`src/rtl/serializer_arbiter_if.sv`:
```
// Lane request and serialized byte stream bundle for serializer_arbiter.
// slave is the arbiter side, master is the requester/sink side.
interface serializer_arbiter_if;
    logic [3:0]   req_valid;
    logic [127:0] req_data;
    logic [3:0]   req_ready;
    logic [7:0]   data_out;
    logic         valid_out;
    logic [1:0]   lane_out;
    logic         sof_out;

    modport slave (
        input  req_valid,
        input  req_data,
        output req_ready,
        output data_out,
        output valid_out,
        output lane_out,
        output sof_out
    );

    modport master (
        output req_valid,
        output req_data,
        input  req_ready,
        input  data_out,
        input  valid_out,
        input  lane_out,
        input  sof_out
    );
endinterface

```
`src/rtl/serializer_arbiter.sv`:
```
// Four-lane round-robin arbiter that serializes 32-bit words into
// back-to-back MSB-first bytes with sof marking the first byte.
module serializer_arbiter #(
    parameter logic [7:0] IDLE_DATA = 8'h00
) (
    input  logic               clk_4f,
    input  logic               reset,
    serializer_arbiter_if.slave bus
);

    typedef enum logic {
        IDLE,
        SEND
    } state_t;

    state_t      state_q, state_d;
    logic [1:0]  byte_cnt_q, byte_cnt_d;
    logic [1:0]  last_grant_q, last_grant_d;
    logic [31:0] word_q, word_d;
    logic [7:0]  data_q, data_d;
    logic        valid_q, valid_d;
    logic        sof_q, sof_d;
    logic [1:0]  lane_q, lane_d;

    logic        allow;
    logic        grant_any;
    logic [1:0]  grant_lane;
    logic        xfer;
    logic [31:0] grant_word;

    // Circular search starting just after the last granted lane.
    always_comb begin
        grant_any  = 1'b0;
        grant_lane = 2'd0;
        for (int k = 1; k <= 4; k++) begin
            if (!grant_any && bus.req_valid[last_grant_q + 2'(k)]) begin
                grant_any  = 1'b1;
                grant_lane = last_grant_q + 2'(k);
            end
        end
    end

    assign allow = !reset &&
                   (state_q == IDLE || byte_cnt_q == 2'd3);
    assign xfer  = allow && grant_any;

    assign grant_word    = bus.req_data[{grant_lane, 5'd0} +: 32];
    assign bus.req_ready = xfer ? (4'b0001 << grant_lane) : 4'b0000;

    always_comb begin
        state_d      = state_q;
        byte_cnt_d   = byte_cnt_q;
        last_grant_d = last_grant_q;
        word_d       = word_q;
        data_d       = data_q;
        valid_d      = valid_q;
        sof_d        = sof_q;
        lane_d       = lane_q;
        if (xfer) begin
            state_d      = SEND;
            byte_cnt_d   = 2'd0;
            last_grant_d = grant_lane;
            word_d       = grant_word;
            data_d       = grant_word[31:24];
            valid_d      = 1'b1;
            sof_d        = 1'b1;
            lane_d       = grant_lane;
        end else begin
            unique case (state_q)
                IDLE: begin
                    valid_d = 1'b0;
                    sof_d   = 1'b0;
                    data_d  = IDLE_DATA;
                end
                SEND: begin
                    if (byte_cnt_q == 2'd3) begin
                        state_d    = IDLE;
                        byte_cnt_d = 2'd0;
                        valid_d    = 1'b0;
                        sof_d      = 1'b0;
                        data_d     = IDLE_DATA;
                    end else begin
                        // Word is kept left-aligned; next byte sits in [23:16].
                        byte_cnt_d = byte_cnt_q + 2'd1;
                        data_d     = word_q[23:16];
                        word_d     = {word_q[23:0], 8'h00};
                        valid_d    = 1'b1;
                        sof_d      = 1'b0;
                    end
                end
            endcase
        end
    end

    always_ff @(posedge clk_4f) begin
        if (reset) begin
            state_q      <= IDLE;
            byte_cnt_q   <= 2'd0;
            last_grant_q <= 2'd3;
            word_q       <= 32'h0;
            data_q       <= IDLE_DATA;
            valid_q      <= 1'b0;
            sof_q        <= 1'b0;
            lane_q       <= 2'd0;
        end else begin
            state_q      <= state_d;
            byte_cnt_q   <= byte_cnt_d;
            last_grant_q <= last_grant_d;
            word_q       <= word_d;
            data_q       <= data_d;
            valid_q      <= valid_d;
            sof_q        <= sof_d;
            lane_q       <= lane_d;
        end
    end

    assign bus.data_out  = data_q;
    assign bus.valid_out = valid_q;
    assign bus.sof_out   = sof_q;
    assign bus.lane_out  = lane_q;

endmodule
```
`src/flat_wrapper.sv`:
```
// flat-port wrapper written by rule: the top's interface ports become plain ports
module serializer_arbiter_flat 
#(
    parameter logic [7:0] IDLE_DATA = 8'h00
)
  (clk_4f, reset, bus_req_valid, bus_req_data, bus_req_ready, bus_data_out, bus_valid_out, bus_lane_out, bus_sof_out);
  serializer_arbiter_if bus_i ();
  input  logic clk_4f;
  input  logic reset;
  input wire logic [$bits(bus_i.req_valid)-1:0] bus_req_valid;
  input wire logic [$bits(bus_i.req_data)-1:0] bus_req_data;
  output wire logic [$bits(bus_i.req_ready)-1:0] bus_req_ready;
  output wire logic [$bits(bus_i.data_out)-1:0] bus_data_out;
  output wire logic [$bits(bus_i.valid_out)-1:0] bus_valid_out;
  output wire logic [$bits(bus_i.lane_out)-1:0] bus_lane_out;
  output wire logic [$bits(bus_i.sof_out)-1:0] bus_sof_out;
  assign bus_i.req_valid = bus_req_valid;
  assign bus_i.req_data = bus_req_data;
  assign bus_req_ready = bus_i.req_ready;
  assign bus_data_out = bus_i.data_out;
  assign bus_valid_out = bus_i.valid_out;
  assign bus_lane_out = bus_i.lane_out;
  assign bus_sof_out = bus_i.sof_out;
  serializer_arbiter #(.IDLE_DATA(IDLE_DATA)) u_core (.clk_4f(clk_4f), .reset(reset), .bus(bus_i));
endmodule
```
`config.mk`:
```
export PLATFORM = asap7
export DESIGN_NAME = serializer_arbiter_flat
export DESIGN_NICKNAME = d
export VERILOG_FILES = /design/src/rtl/serializer_arbiter_if.sv /design/src/rtl/serializer_arbiter.sv /design/src/flat_wrapper.sv
export SDC_FILE = /design/constraint.sdc
export NUM_CORES = 1
export LEC_CHECK = 0
export ABC_CLOCK_PERIOD_IN_PS = 600
export BUFFER_PORTS_ARGS = -buffer_cell BUFx2_ASAP7_75t_R
export CAP_MARGIN = 5
export CORE_AREA = 1 1 10.7 10.9
export CORNER = WC
export CTS_BUF_LIST = BUFx8_ASAP7_75t_R
export DETAILED_ROUTE_END_ITERATION = 10
export DIE_AREA = 0 0 11.7 11.9
export HOLD_SLACK_MARGIN = 3.0
export PLACE_DENSITY = 0.82
export RECOVER_POWER = 100
export SYNTH_ARGS = -nofsm -noshare
export SYNTH_HDL_FRONTEND = slang
export SYNTH_SLANG_ARGS = --single-unit
```
`constraint.sdc`:
```
# times in ps, capacitances in fF
create_clock -name clk_4f -period 600 [get_ports clk_4f]
set_input_delay 30 -clock clk_4f [delete_from_list [all_inputs] [get_ports clk_4f]]
set_output_delay 30 -clock clk_4f [all_outputs]
set_load 2 [all_outputs]
```
`asap7_excerpts/config.mk`:
```
# Some lines of asap7/config.mk
# A value set with ?= is a default, which the design's own settings replace.
export DONT_USE_CELLS          = *x1p*_ASAP7* *xp*_ASAP7*
export DONT_USE_CELLS          += SDF* ICG*
export IO_PLACER_H             ?= M4
export IO_PLACER_V             ?= M5
export MIN_ROUTING_LAYER       ?= M2
export MIN_CLK_ROUTING_LAYER   ?= M4
export MAX_ROUTING_LAYER       ?= M7
```
`asap7_excerpts/tech.lef`:
```
# Some lines of asap7/lef/asap7_tech_1x_201209.lef
LAYER M1
  TYPE ROUTING ;
  DIRECTION VERTICAL ;
  PITCH 0.036 ;
  WIDTH 0.018 ;
END M1
LAYER M2
  TYPE ROUTING ;
  DIRECTION HORIZONTAL ;
  WIDTH 0.018 ;
  PITCH 0.045 0.036 ;
END M2
LAYER M3
  TYPE ROUTING ;
  DIRECTION VERTICAL ;
  PITCH 0.036 ;
  WIDTH 0.018 ;
END M3
LAYER M4
  TYPE ROUTING ;
  DIRECTION HORIZONTAL ;
  PITCH 0.048 ;
  WIDTH 0.024 ;
END M4
LAYER M5
  TYPE ROUTING ;
  DIRECTION VERTICAL ;
  PITCH 0.048 ;
  WIDTH 0.024 ;
END M5
LAYER M6
  TYPE ROUTING ;
  DIRECTION HORIZONTAL ;
  PITCH 0.064 ;
  WIDTH 0.032 ;
END M6
LAYER M7
  TYPE ROUTING ;
  DIRECTION VERTICAL ;
  PITCH 0.064 ;
  WIDTH 0.032 ;
  TYPE ROUTING ;
  DIRECTION VERTICAL ;
END M7
# Some lines of asap7/lef/asap7sc7p5t_28_R_1x_220121a.lef
SITE asap7sc7p5t
  CLASS CORE ;
  SIZE 0.054 BY 0.270 ;
END asap7sc7p5t
```
`asap7_excerpts/setRC.tcl`:
```
# Some lines of asap7/setRC.tcl
# kohm/um and fF/um, for estimates until the routed wires are extracted.
set_layer_rc -layer M2 -resistance 4.62311E-02 -capacitance 1.84542E-01
set_layer_rc -layer M3 -resistance 3.63251E-02 -capacitance 1.53955E-01
set_layer_rc -layer M4 -resistance 2.03083E-02 -capacitance 1.89434E-01
set_layer_rc -layer M5 -resistance 1.93005E-02 -capacitance 1.71593E-01
set_layer_rc -layer M6 -resistance 1.18619E-02 -capacitance 1.76146E-01
set_layer_rc -layer M7 -resistance 1.25311E-02 -capacitance 1.47030E-01
set_wire_rc -signal -resistance 3.23151E-02 -capacitance 1.73323E-01
set_wire_rc -clock -resistance 5.13971E-02 -capacitance 1.44549E-01
```
`asap7_excerpts/cells.lib`:
```
/* Parts of the Liberty data used for synthesis and timing (excerpt, values as in the source).
   Cells: for some kinds of gate, the type with the most total area after synthesis of run 1. Some
   cells of the worst setup path after layout of run 1 are included. Some of that path's arcs have
   their delay table, in full. All files have the units and conditions of the first. Everything else
   is left out. */
/* asap7/lib/NLDM/asap7sc7p5t_AO_RVT_SS_nldm_211120.lib.gz */
library (asap7sc7p5t_AO_RVT_SS_nldm_211120) {
  delay_model : table_lookup;
  capacitive_load_unit (1,ff);
  leakage_power_unit : "1pW";
  time_unit : "1ps";
  voltage_unit : "1V";
  input_threshold_pct_fall : 50;
  input_threshold_pct_rise : 50;
  nom_temperature : 100;
  nom_voltage : 0.63;
  output_threshold_pct_fall : 50;
  output_threshold_pct_rise : 50;
  slew_lower_threshold_pct_fall : 10;
  slew_lower_threshold_pct_rise : 10;
  slew_upper_threshold_pct_fall : 90;
  slew_upper_threshold_pct_rise : 90;
  operating_conditions (PVT_0P63V_100C) {
    process : 1;
    temperature : 100;
    voltage : 0.63;
  }
  cell (AO221x1_ASAP7_75t_R) {
    area : 0.1458;
    leakage_power () {
      value : 1552.65;
    }
    pin (Y) {
      direction : output;
      function : "(A1 * A2) + (B1 * B2) + (C)";
      max_capacitance : 46.08;
    }
    pin (A1) {
      direction : input;
      capacitance : 0.437155;
      rise_capacitance : 0.434319;
      fall_capacitance : 0.437155;
    }
    pin (A2) {
      direction : input;
      capacitance : 0.404668;
      rise_capacitance : 0.403759;
      fall_capacitance : 0.404668;
    }
    pin (B1) {
      direction : input;
      capacitance : 0.483656;
      rise_capacitance : 0.483545;
      fall_capacitance : 0.483656;
    }
    pin (B2) {
      direction : input;
      capacitance : 0.451061;
      rise_capacitance : 0.451061;
      fall_capacitance : 0.44697;
    }
    pin (C) {
      direction : input;
      capacitance : 0.447895;
      rise_capacitance : 0.443705;
      fall_capacitance : 0.447895;
    }
  }
}
/* asap7/lib/NLDM/asap7sc7p5t_INVBUF_RVT_SS_nldm_220122.lib.gz */
library (asap7sc7p5t_INVBUF_RVT_SS_nldm_211120) {
  lu_table_template (delay_template_7x7_x1) {
    variable_1 : input_net_transition;
    variable_2 : total_output_net_capacitance;
  }
  cell (BUFx2_ASAP7_75t_R) {
    area : 0.0729;
    leakage_power () {
      value : 1885.9;
    }
    pin (Y) {
      direction : output;
      function : "A";
      max_capacitance : 92.16;
      timing () {
        related_pin : "A";
        timing_sense : positive_unate;
        timing_type : combinational;
        cell_rise (delay_template_7x7_x1) {
          index_1 ("5, 10, 20, 40, 80, 160, 320");
          index_2 ("1.44, 2.88, 5.76, 11.52, 23.04, 46.08, 92.16");
          values ( \
            "24.4071, 29.7048, 39.3654, 58.0474, 95.0163, 168.819, 316.285", \
            "26.3042, 31.6256, 41.1868, 59.9505, 96.839, 170.67, 318.201", \
            "29.897, 35.1704, 44.8399, 63.53, 100.531, 174.337, 321.807", \
            "36.702, 41.9959, 51.6744, 70.2806, 107.291, 181.112, 328.579", \
            "46.8935, 52.3365, 62.1418, 80.8792, 117.768, 191.583, 339.081", \
            "60.9308, 66.7068, 76.5867, 95.437, 132.318, 205.994, 353.48", \
            "79.8397, 86.3696, 96.8407, 115.442, 152.355, 226.391, 373.977" \
          );
        }
      }
    }
    pin (A) {
      direction : input;
      capacitance : 0.5065;
      rise_capacitance : 0.5065;
      fall_capacitance : 0.506375;
    }
  }
}
/* asap7/lib/NLDM/asap7sc7p5t_OA_RVT_SS_nldm_211120.lib.gz */
library (asap7sc7p5t_OA_RVT_SS_nldm_211120) {
  lu_table_template (delay_template_7x7_x1) {
    variable_1 : input_net_transition;
    variable_2 : total_output_net_capacitance;
  }
  cell (OA211x2_ASAP7_75t_R) {
    area : 0.11664;
    pin (Y) {
      direction : output;
      function : "(A1 * B * C) + (A2 * B * C)";
      max_capacitance : 92.16;
      timing () {
        related_pin : "A1";
        timing_sense : positive_unate;
        timing_type : combinational;
        cell_rise (delay_template_7x7_x1) {
          index_1 ("5, 10, 20, 40, 80, 160, 320");
          index_2 ("1.44, 2.88, 5.76, 11.52, 23.04, 46.08, 92.16");
          values ( \
            "37.8339, 44.3584, 55.2799, 74.8001, 112.159, 186.04, 333.436", \
            "39.2214, 45.7299, 56.6646, 76.1929, 113.531, 187.435, 334.832", \
            "42.1827, 48.7102, 59.6258, 79.1572, 116.501, 190.413, 337.813", \
            "48.538, 54.9962, 65.9056, 85.4219, 122.854, 196.77, 344.178", \
            "59.4174, 65.9883, 76.9229, 96.4618, 133.893, 207.805, 355.224", \
            "74.2894, 81.0469, 92.1645, 111.841, 149.518, 223.403, 370.828", \
            "94.1479, 101.523, 112.95, 132.903, 170.331, 244.55, 392.209" \
          );
        }
      }
    }
    pin (A1) {
      direction : input;
      capacitance : 0.452518;
      rise_capacitance : 0.450054;
      fall_capacitance : 0.452518;
    }
    pin (A2) {
      direction : input;
      capacitance : 0.481403;
      rise_capacitance : 0.481403;
      fall_capacitance : 0.480953;
    }
    pin (B) {
      direction : input;
      capacitance : 0.364942;
      rise_capacitance : 0.364942;
      fall_capacitance : 0.359935;
    }
    pin (C) {
      direction : input;
      capacitance : 0.375156;
      rise_capacitance : 0.375156;
      fall_capacitance : 0.368269;
    }
  }
}
/* asap7/lib/NLDM/asap7sc7p5t_SEQ_RVT_SS_nldm_220123.lib */
library (asap7sc7p5t_SEQ_RVT_SS_nldm_220123) {
  cell (DFFHQNx1_ASAP7_75t_R) {
    area : 0.2916;
    leakage_power () {
      value : 3148.24;
    }
    pin (QN) {
      direction : output;
      function : "IQN";
      max_capacitance : 46.08;
    }
    pin (CLK) {
      direction : input;
      capacitance : 0.446638;
      rise_capacitance : 0.446567;
      fall_capacitance : 0.446638;
    }
    pin (D) {
      direction : input;
      capacitance : 0.524726;
      rise_capacitance : 0.524726;
      fall_capacitance : 0.518657;
    }
    ff (IQN,IQNN) {
      clocked_on : "CLK";
      next_state : "!D";
    }
  }
}
/* asap7/lib/NLDM/asap7sc7p5t_SIMPLE_RVT_SS_nldm_211120.lib.gz */
library (asap7sc7p5t_SIMPLE_RVT_SS_nldm_211120) {
  cell (AND3x1_ASAP7_75t_R) {
    area : 0.08748;
    leakage_power () {
      value : 1507.8;
    }
    pin (Y) {
      direction : output;
      function : "(A * B * C)";
      max_capacitance : 46.08;
    }
    pin (A) {
      direction : input;
      capacitance : 0.548668;
      rise_capacitance : 0.547046;
      fall_capacitance : 0.548668;
    }
    pin (B) {
      direction : input;
      capacitance : 0.511133;
      rise_capacitance : 0.511133;
      fall_capacitance : 0.501984;
    }
    pin (C) {
      direction : input;
      capacitance : 0.510343;
      rise_capacitance : 0.510343;
      fall_capacitance : 0.499426;
    }
  }
}
```
Word level (Yosys, flattened, before mapping)
Cells that the tools add are included.

storage, ports and cells
  ROM bits = 0
  bits in latches = 0
  memories kept = 0
  input port bits = 134
  RAM bits = 0
  output and inout port bits = 16
  bits in registers = 41
  word-level logic and storage cells = 64

operators by class
  reductions and logical operators = 13
  $add $sub $neg = 4
  equal/unequal tests = 2
  div/mod/pow operators = 0
  magnitude comparators = 4
  $mul = 0
  shifts and indexed selects = 2
  multiplexer cells = 30
  bitwise gates (word level) = 1

operator list
  cell                                                                           count
  128-bit by 8-bit variable part select with 32-bit output                       1
  24-bit two-way mux                                                             3
  8-bit two-way mux                                                              2
  8-bit case mux with 2 select lines                                             1
  1-bit two-way mux                                                              13
  2-bit by 3-bit less-than comparator with 1-bit output (second input constant)  4
  2-bit two-way mux                                                              5
  1-bit binary-select mux with 2-bit select                                      4
  1-bit logical AND                                                              5
  2-bit by 1-bit adder with 2-bit output (second input constant)                 2
  2-bit adder (second input constant)                                            2
  1-bit logical NOT                                                              4
  4-bit two-way mux                                                              1
  1-bit by 2-bit << shifter with 4-bit output (first input constant)             1
  2-bit equality test (second input constant)                                    1
  2-bit by 1-bit inequality test with 1-bit output (second input constant)       1
  1-bit case mux with 2 select lines                                             1
  2-bit AND reduction                                                            1
  2-bit nonzero test                                                             1
  2-bit OR reduction                                                             1
  1-bit logical OR                                                               1
  1-bit inverter                                                                 1

Depth between registers and ports, before layout
Gate-level depths: netlist of run 1.

  depth in word-level cells = 16
  gate-level depth with buffers = 10
  depth with buffers taken out = 6

Worst setup path after synthesis of run 1
Ideal clock, no wire load.

  path kind = register to register
  start = register u_core.last_grant_q[1]
  end = register u_core.word_q[0]
  clock period less this slack = 448.9 ps
  data arrival time = 421.6 ps
  slack = 151.1 ps
  stages on the path, launching flop included = 11
  path buffers = 4
  setup time = 27.3 ps
  data required time = 572.7 ps
  cells stage by stage = DFFHQNx1 -> BUFx6f -> AND3x1 -> AOI21x1 -> BUFx3 -> BUFx6f -> AND3x1 -> AOI221x1 -> AOI21x1 -> AO32x1 -> BUFx3

on the way
  word-level cells in the longest chain between the ends = 16
  elaborated cells on any way between the ends = 31
  those cells by class = add/sub (3); eq/ne (1); shift (1); mux (17); reduce/logical (9)

ends and longest elaborated chain
  item                                                                             RTL line                   source
  start, declared                                                                  serializer_arbiter.sv:18   logic [1:0] last_grant_q, last_grant_d;
  start signal, assigned                                                           serializer_arbiter.sv:108  last_grant_q <= last_grant_d;
  branches (longest 16 deep; another with 2-bit by 1-bit adder with 2-bit output)  n/a
  end signal, assigned                                                             serializer_arbiter.sv:109  word_q <= word_d;
  end, declared                                                                    serializer_arbiter.sv:19   logic [31:0] word_q, word_d;

Several ways; the timed one is not identified. The select of a mux whose other input is x is not followed.
A chain may end at the register's enable or synchronous reset.

Worst setup path in the final report of run 1
  start = register u_core.last_grant_q[1]
  end = register u_core.word_q[13]

The elaborated chain is that of the path after synthesis.

Use of the excerpt's cells after synthesis of run 1
cells by type
  library cell                   count  area (um2)
  DFFHQNx1                       40     11.664
  AND3x1                         44     3.849
  AO221x1                        26     3.791
  BUFx2                          34     2.479
  OA211x2                        18     2.100
  types not in the excerpt (26)  223    22.220
  all cells                      385    46.102

Worst setup path after layout of run 1, arc by arc
With extracted wires. A load is pins plus wire; the timer also models wire resistance, so a delay can differ from the table's value at that load.

launch
  path kind = register to register
  launch clock arrival = 68.0 ps

arc by arc
  library cell  timing arc  transitions  input wire delay (ps)  input slew (ps)  fanout  output load (fF)  cell delay (ps)
  DFFHQNx1      CLK->QN     rise->rise   0.0                    24.2             7       6.04              118.5
  AND3x1        A->Y        rise->rise   0.6                    103.7            1       1.19              59.0
  AOI21x1       B->Y        rise->fall   0.1                    28.7             2       1.65              20.8
  NAND2x1       A->Y        fall->rise   0.1                    26.3             15      10.55             85.0
  BUFx2         A->Y        rise->rise   1.7                    167.7            23      14.88             104.4
  AO221x1       B1->Y       rise->rise   6.0                    121.4            1       1.17              66.8
  OA211x2       B->Y        rise->rise   0.1                    29.2             1       0.99              43.3
  OA211x2       A1->Y       rise->rise   0.2                    25.8             1       0.81              41.2

at the end point
  data arrival time = 615.9 ps
  data required time = 649.7 ps
  slack = 33.8 ps

==> results.py, run 1 <==
metrics = {
    "synthesis": {
        "syn_area_sq_um": 46.1,
        "synth_top_cell_by_area": "DFFHQNx1",
        "yosysSeqAreaShare": 0.253,
        "synth_commonest_cells": "44 x AND3x1, 40 x DFFHQNx1, 34 x BUFx2",
        "netlist.area_leader.share": 0.253,
        "synth_warnings": 1,
        "synthFlopType": "DFFHQNx1",
        "synth_nets": 519,
        "synth_cells": 385,
        "synthArstFlopShare": 0,
        "synth.distinct_cells": 31,
        "ys_top_cells_by_area": "DFFHQNx1 25%, AND3x1 8.3%, AO221x1 8.2%",
        "avgSynthCellArea_sq_um": 0.120,
        "yosysMostFrequentCell": "AND3x1",
        "ys_ff_latch": 40,
    },
    "pwr": {
        "total_leakage_power_uw": 0.638,
        "ir_worst_vdd_uv": 1290,
        "powerDensity_nw_per_um2": 3970,
    },
    "placement": {
        "post_dp_cell_area_sq_um": 54.9,
        "dp_hpwl_microns": 1030,
        "gp_congestion": 0.566,
        "io_buffers": 149,
    },
    "min_path": {
        "hold_path.class": "in -> reg",
    },
    "flow_run": {
        "maxCapViolations": 0,
    },
    "die": {
        "start_util": 0.491,
        "io_pins": 150,
        "rows": 36,
        "die_area_sq_um": 139,
        "die_w_microns": 11.7,
        "core-area_sq_um": 94.0,
        "dieHeight_microns": 11.9,
    },
    "worst_setup_path": {
        "setup.worst_path.class": "reg -> reg",
        "worst_setup_path_start_kind": "flip-flop",
        "cp.required_ps": 650,
        "path_max_fanout": 23,
        "crit_arrival_ps": 616,
        "crit_path_end_kind": "flip-flop",
    },
    "finish": {
        "fill_cells": 557,
        "seqCellArea_sq_um": 11.7,
        "nNetsFinal": 629,
        "final_area_sq_um": 56.0,
        "drive_gt1_frac": 0.486,
        "diodes": 0,
        "area_growth_pct": 21.5,
        "multi_input_area_sq_um": 27.8,
    },
    "cts": {
        "cts_resized": 0,
        "cts_setup_buffers": 0,
        "cts_tree": "done",
        "htree_num_levels": 2,
        "cts_root_buffer": "BUFx8",
        "clk_latency_ps": 70,
        "clock-sinks": 40,
        "cts.clk_slew.worst_paths_ps": 26,
        "cts_buffers": 5,
        "clock_path_buffers": 2,
        "ctsHoldBuffers": 3,
    },
    "sta": {
        "slew_headroom": 0.311,
        "fmax_ghz": 1.77,
        "drv_slew": 0,
        "setup_violations": 0,
        "min_period_ps": 566,
        "rsz0062_at_grt": "no",
        "hold_violations": 0,
        "tightest_slew_ps": 220,
        "finalSetupTns_ps": 0,
        "clock_skew_ps": 3.76,
        "period_share": 0.944,
    },
    "route": {
        "vias": 4358,
        "drtIter0Drc": 188,
        "vias_per_cell": 7.67,
        "routed_wirelength_microns": 1310,
        "dr.pass1.iters": 6,
        "postRouteAntennaNets": 0,
        "route.detailed.wl_per_inst_microns": 2.30,
        "drc": 0,
    },
    "grt": {
        "grt_overflow": 0,
        "grt_pass1_wl_microns": 1970,
        "grt_pass1_vias": 4165,
        "grt_max_degree": 44,
        "grt_usage": 0.112,
    },
    "run_status": {
        "status": "finished clean",
    },
}
[critical path: stages (launching register included)]
cell	delay, ps
DFFHQNx1	119
AND3x1	59
AOI21x1	21
NAND2x1	85
BUFx2	104
AO221x1	67
OA211x2	43
OA211x2	41
[kinds of logic (layout without fill, tap and decap cells)]
kind of cell / Yosys count / count (layout) / synth area share
buffers and inverters: 91 / 202 / 0.141
xor gates and xnor gates: 2 / 2 / 0.00696
AOI/OAI and AO/OA: 154 / 154 / 0.404
DFF: 40 / 40 / 0.253
and+or+nand+nor: 98 / 98 / 0.196
[state kept, by name, summed over array words and instances (netlist names)]
| signal | flops |
|---|---|
| u_core.bus.lane_out | 2 |
| u_core.last_grant_q | 2 |
| u_core.bus.sof_out | 1 |
| u_core.word_q | 24 |
| u_core.bus.valid_out | 1 |
| u_core.bus.data_out | 8 |
| u_core.byte_cnt_q | 2 |
[report_power, final]
group | switching, uW | leakage [uW] | internal [uW]
logic | 45.3 | 0.506 | 48.8
clock network | 22.9 | 0.0197 | 23.7
registers | 5.85 | 0.112 | 75.1
[layout make-up]
cell class                      instances  area share
Multi-Input combinational cell        254       0.497
Timing Repair Buffer                  162       0.213
Sequential cell                        40       0.208
Tap cell                               72      0.0375
Inverter                               32      0.0250
Clock buffer                            5      0.0156
Clock inverter                          3     0.00390
[worst paths after layout]
check | slack, ps | startpoint | to | depth (start not counted)
min | 14 | reset | u_core.bus.valid_out | 3
max reg2reg | 34 | u_core.last_grant_q[1] | u_core.word_q[13] | 7
min reg2reg | 98 | u_core.word_q[2] | u_core.word_q[2] | 2
max | 34 | u_core.last_grant_q[1] | u_core.word_q[13] | 7
[metal layers]
| layer | up-vias | wire [microns] | GRT usage |
|---|---|---|---|
| M3 | 406 | 594 | 0.213 |
| M6 | 0 | 0 | 0 |
| M4 | 103 | 183 | 0.0431 |
| M2 | 2201 | 427 | 0.244 |
| M5 | 0 | 101 | 0.0509 |
| M1 | 1648 | - | - |
| M7 | - | 0 | 0 |
[placed cells by master, fill, tap and decap left out, types with 7 or more instances in the layout]
cell,synthesis,routed
AO21x1,24,24
AND2x2,16,17
AND3x1,44,44
OR3x1,9,9
BUFx2,34,159
OA211x2,18,18
AOI21x1,7,7
OAI21x1,20,20
INVx1,31,32
DFFHQNx1,40,40
OA21x2,24,24
AO32x1,19,19
AO221x1,26,25
NAND2x1,8,9
[per-stage QoR]
stage	power [uW]	setup slack (ps)	utilization	hold WS (ps)	instances
after floorplan	163	151	-	25.3	385
after global placement	176	92.7	0.584	62.3	557
after detailed placement	177	78.8	0.584	65.1	557
after CTS	222	35.2	0.598	12.1	568
after global routing	228	25.4	0.596	14.2	568
final	222	33.8	0.596	13.7	568
Power figures use the tool's default switching activity.
==> run 2: changes to the inputs <==
Settings changed: PLACE_DENSITY 0.82 to 0.85, SETUP_SLACK_MARGIN from default to 10.0.
==> results.py, run 2 (synthesis gave the netlist of run 1 again) <==
metrics = {
    "cts": {
        "cts.clk_slew.worst_paths_ps": 25,
        "ctsHoldBuffers": 3,
        "cts_buffers": 5,
        "cts_setup_buffers": 0,
        "clock-sinks": 40,
        "cts_resized": 0,
        "cts_root_buffer": "BUFx8",
        "clk_latency_ps": 69,
        "clock_path_buffers": 2,
        "cts_tree": "done",
        "htree_num_levels": 2,
    },
    "pwr": {
        "powerDensity_nw_per_um2": 3930,
        "total_leakage_power_uw": 0.636,
        "ir_worst_vdd_uv": 1400,
    },
    "sta": {
        "drv_slew": 0,
        "rsz0062_at_grt": "no",
        "clock_skew_ps": 3.73,
        "hold_violations": 0,
        "tightest_slew_ps": 214,
        "fmax_ghz": 1.79,
        "setup_violations": 0,
        "period_share": 0.929,
        "finalSetupTns_ps": 0,
        "slew_headroom": 0.330,
        "min_period_ps": 558,
        "timing.hold.ws_ps": 10.4,
    },
    "worst_setup_path": {
        "crit_arrival_ps": 528,
        "crit_path_cell_trace": "AND3x1 -> AOI21x1 -> BUFx5 -> AND2x2 -> OA211x2 -> BUFx2",
        "max_stage_delay_ps": 116,
        "worst_setup_path_start_kind": "flip-flop",
        "path_buf_inv": 2,
        "cp.required_ps": 570,
        "slowest_stage": "DFFHQNx1",
        "critPathTopFamily": "simple AND/OR/NAND/NOR gates",
        "path_max_fanout": 43,
        "setup.worst_path.class": "reg -> out",
        "crit_path_end_kind": "output port",
    },
    "finish": {
        "final_area_sq_um": 56.0,
        "diodes": 0,
        "drive_gt1_frac": 0.488,
        "area_growth_pct": 21.4,
        "largest-register": "u_core.word_q",
        "final_common_cell": "BUFx2",
        "most-common-layout-cells": "159 x BUFx2, 44 x AND3x1, 40 x DFFHQNx1",
        "largest_reg_flops": 24,
        "nNetsFinal": 629,
        "fill_cells": 529,
        "utilization": 0.596,
    },
    "route": {
        "routed_wirelength_microns": 1240,
        "vias_per_cell": 7.58,
        "route.detailed.wl_per_inst_microns": 2.18,
        "drtIter0Drc": 143,
        "route.m4.wl_microns": 231,
        "dr.pass1.iters": 4,
        "postRouteAntennaNets": 0,
        "vias": 4305,
        "wl_m2_microns": 361,
        "drc": 0,
        "wl_m3_microns": 548,
    },
    "run_status": {
        "status": "finished clean",
    },
    "grt": {
        "grt_max_degree": 44,
        "grt_overflow": 0,
        "grt_pass1_vias": 4259,
        "grt_pass1_wl_microns": 1910,
        "grt_usage": 0.108,
    },
    "die": {
        "die_w_microns": 11.7,
        "core-area_sq_um": 94.0,
        "dieHeight_microns": 11.9,
        "io_pins": 150,
        "die_area_sq_um": 139,
        "start_util": 0.491,
        "rows": 36,
    },
    "placement": {
        "dp_hpwl_microns": 1000,
        "post_dp_cell_area_sq_um": 54.8,
        "io_buffers": 149,
        "gp_congestion": 0.595,
    },
    "flow_run": {
        "maxCapViolations": 0,
    },
    "min_path": {
        "hold_path.class": "in -> reg",
    },
}
## run 2: cell count changes in the layout (fill, tap and decap cells not counted)
| cell | before | now |
|---|---|---|
| NAND2x1 | 9 | 8 |
| BUFx6f | 1 | 0 |
| AND2x4 | 2 | 1 |
| NAND2x2 | 0 | 1 |
| BUFx5 | 0 | 1 |
| AND2x2 | 17 | 18 |
## run 2: final cells by class
class / instances / area (sq um) / share of cell area
Multi-Input combinational cell: 254 / 27.8 / 0.497
Inverter: 32 / 1.40 / 0.0250
Tap cell: 72 / 2.10 / 0.0375
Sequential cell: 40 / 11.7 / 0.208
Clock buffer: 5 / 0.875 / 0.0156
Timing Repair Buffer: 162 / 11.9 / 0.212
Clock inverter: 3 / 0.219 / 0.00391
## run 2: final timing paths
check / slack (ps) / depth (start not counted) / to / startpoint
setup / recovery: 42 / 6 / bus_req_ready[3] / u_core.last_grant_q[1]
hold / removal: 10 / 3 / u_core.bus.valid_out / reset
setup reg to reg: 89 / 6 / u_core.bus.data_out[4] / u_core.last_grant_q[1]
hold reg to reg: 98 / 2 / u_core.word_q[2] / u_core.word_q[2]
## run 2: per-stage QoR
| stage | power [uW] | setup slack [ps] | instances |
|---|---|---|---|
| finish | 220 | 42.5 | 568 |
| global route | 227 | 25.9 | 568 |
| CTS | 220 | 51.6 | 568 |
| detailed placement | 176 | 92.9 | 557 |
| global placement | 175 | 108 | 557 |
| floorplan | 163 | 151 | 385 |
## run 2: per-layer routing
layer | up-vias | global-route usage | share of wire
M1 | 1648 | - | -
M2 | 2094 | 0.229 | 0.29
M3 | 469 | 0.200 | 0.44
M4 | 94 | 0.0523 | 0.19
M5 | 0 | 0.0497 | 0.078
M6 | 0 | 0 | 0
M7 | - | 0 | 0
## run 2: report_power, final
group	internal (uW)	switching (uW)	total, uW
Clock	23.7	22.2	46.0
Sequential	75.1	5.79	81.0
Combinational	48.5	44.2	93.2
Total	147	72.2	220
## run 2: worst register-to-register path: cells and delay by family (launching register included)
| kind | cells | stage delay (ps) |
|---|---|---|
| buf+inv | 1 | 78 |
| compound gates | 3 | 148 |
| simple gates | 2 | 153 |
| flops | 1 | 116 |
==> run 3: changes to the inputs <==
--- a/config.mk
+++ b/config.mk
@@ -16,5 +16,5 @@
 export HOLD_SLACK_MARGIN = 3.0
 export PLACE_DENSITY = 0.85
-export RECOVER_POWER = 100
+export RECOVER_POWER = 25
 export SETUP_SLACK_MARGIN = 10.0
 export SYNTH_ARGS = -nofsm -noshare
==> constraint.sdc (replaced) <==
# times in ps, capacitances in fF
create_clock -name clk_4f -period 600 [get_ports clk_4f]
set_input_delay 120 -clock clk_4f [delete_from_list [all_inputs] [get_ports clk_4f]]
set_output_delay 120 -clock clk_4f [all_outputs]
set_load 2 [all_outputs]
==> results.py, run 3 (synthesis gave the netlist of run 1 again) <==
metrics = {
    "route": {
        "postRouteAntennaNets": 0,
        "drc": 0,
        "vias_per_cell": 7.64,
        "wl_m3_microns": 549,
        "drtIter0Drc": 189,
        "vias": 4346,
        "route.detailed.wl_per_inst_microns": 2.26,
        "dr.pass1.iters": 4,
        "route.m4.wl_microns": 202,
        "routed_wirelength_microns": 1290,
        "wl_m2_microns": 406,
    },
    "pwr": {
        "p_seq_frac": 0.364,
        "total_leakage_power_uw": 0.639,
        "power_frac_clock": 0.209,
        "p_switching_uw": 73.7,
        "ir_worst_vdd_uv": 1470,
        "powerDensity_nw_per_um2": 3960,
        "internal_power_uw": 148,
        "netSwitchingFraction": 0.332,
        "p_comb_frac": 0.427,
    },
    "finish": {
        "drive_gt1_frac": 0.491,
        "nNetsFinal": 630,
        "stdcell_count": 569,
        "largest_reg_flops": 24,
        "final_area_sq_um": 56.1,
        "final_common_cell": "BUFx2",
        "most-common-layout-cells": "161 x BUFx2, 44 x AND3x1, 40 x DFFHQNx1",
        "diodes": 0,
        "largest-register": "u_core.word_q",
        "area_growth_pct": 21.7,
    },
    "sta": {
        "hold_violations": 0,
        "finalSetupTns_ps": 0,
        "rsz0062_at_grt": "no",
        "clock_skew_ps": 3.51,
        "tightest_slew_ps": 216,
        "slew_headroom": 0.325,
        "setup_violations": 0,
        "period_share": 0.954,
        "min_period_ps": 572,
        "fmax_ghz": 1.75,
        "drv_slew": 0,
    },
    "die": {
        "core-area_sq_um": 94.0,
        "die_area_sq_um": 139,
        "start_util": 0.491,
        "die_w_microns": 11.7,
        "io_pins": 150,
        "dieHeight_microns": 11.9,
        "rows": 36,
    },
    "cts": {
        "cts_root_buffer": "BUFx8",
        "cts.clk_slew.worst_paths_ps": 25,
        "clk_latency_ps": 69,
        "cts_buffers": 5,
        "ctsHoldBuffers": 0,
        "htree_num_levels": 2,
        "cts_tree": "done",
        "cts_resized": 0,
        "clock-sinks": 40,
        "clock_path_buffers": 2,
    },
    "placement": {
        "io_buffers": 149,
        "gp_congestion": 0.607,
        "dp_hpwl_microns": 1010,
        "dp_cells": 560,
        "post_dp_cell_area_sq_um": 55.0,
    },
    "worst_setup_path": {
        "worst_setup_path_start_kind": "primary input",
        "crit_arrival_ps": 452,
        "crit_path_start": "bus_req_valid[3]",
        "crit_path_end_kind": "output port",
        "cp.required_ps": 480,
        "setup.worst_path.class": "in -> out",
        "path_max_fanout": 16,
        "r2r_start": "u_core.last_grant_q[1]",
    },
    "min_path": {
        "hp-start": "reset",
        "hold_path.class": "in -> reg",
    },
    "grt": {
        "grt_pass1_wl_microns": 1980,
        "grt_overflow": 0,
        "grt_max_degree": 43,
        "grt_usage": 0.111,
        "grt_pass1_vias": 4305,
    },
    "flow_run": {
        "maxCapViolations": 0,
    },
    "run_status": {
        "status": "finished clean",
    },
}
run 3: cell count changes in the layout (fill, tap and decap cells not counted), sizes merged:
cell / change
BUF: +1
run 3: worst paths after layout:
path	to	slack, ps	cells after the start
worst min-delay path	u_core.bus.valid_out	85	2
worst max-delay path	bus_req_ready[3]	28	6
worst max register to register	u_core.word_q[13]	84	7
worst min register to register	u_core.bus.lane_out[1]	97	2
run 3: layer usage:
metal / share of wire / up-vias / track usage
M7: 0 / - / 0
M6: 0 / 0 / 0
M5: 0.10 / 0 / 0.0667
M4: 0.16 / 107 / 0.0457
M3: 0.43 / 425 / 0.203
M2: 0.32 / 2164 / 0.234
M1: - / 1650 / -
run 3: power groups by stage:
stage          clock [uW]  sequential [uW]  combinational [uW]
2_1_floorplan           0             81.6                81.8
3_3_place_gp            0             82.9                92.8
3_5_place_dp            0             82.9                93.9
4_1_cts              46.0             81.0                94.3
5_1_grt              48.2             81.4                99.2
6_report             46.4             80.9                94.8
run 3: repair_timing:
item                       CTS  global route
hold endpoints to repair     0             0
setup endpoints to repair    1             0
setup buffers                1             0
run 3: area by class of cell:
type / instances / area (sq um)
Clock buffer: 5 / 0.875
Inverter: 32 / 1.41
Multi-Input combinational cell: 254 / 27.9
Fill cell: 512 / 37.9
Clock inverter: 3 / 0.219
Sequential cell: 40 / 11.7
Timing Repair Buffer: 163 / 11.9
Tap cell: 72 / 2.10
run 3: through the flow:
step	setup slack [ps]	hold slack, ps	power [uW]	util
2_1_floorplan	125	91.8	163	-
3_3_place_gp	49.9	95.1	176	0.585
3_5_place_dp	43.3	96.9	177	0.585
4_1_cts	42.6	83.6	221	0.598
5_1_grt	20.7	85.1	229	0.597
6_report	27.7	85.0	222	0.597
run 3: critical path: stages:
cell and delay, ps:
BUFx2 35, OR4x1 72, AND2x4 36, AND2x2 56, OA211x2 87, BUFx2 44
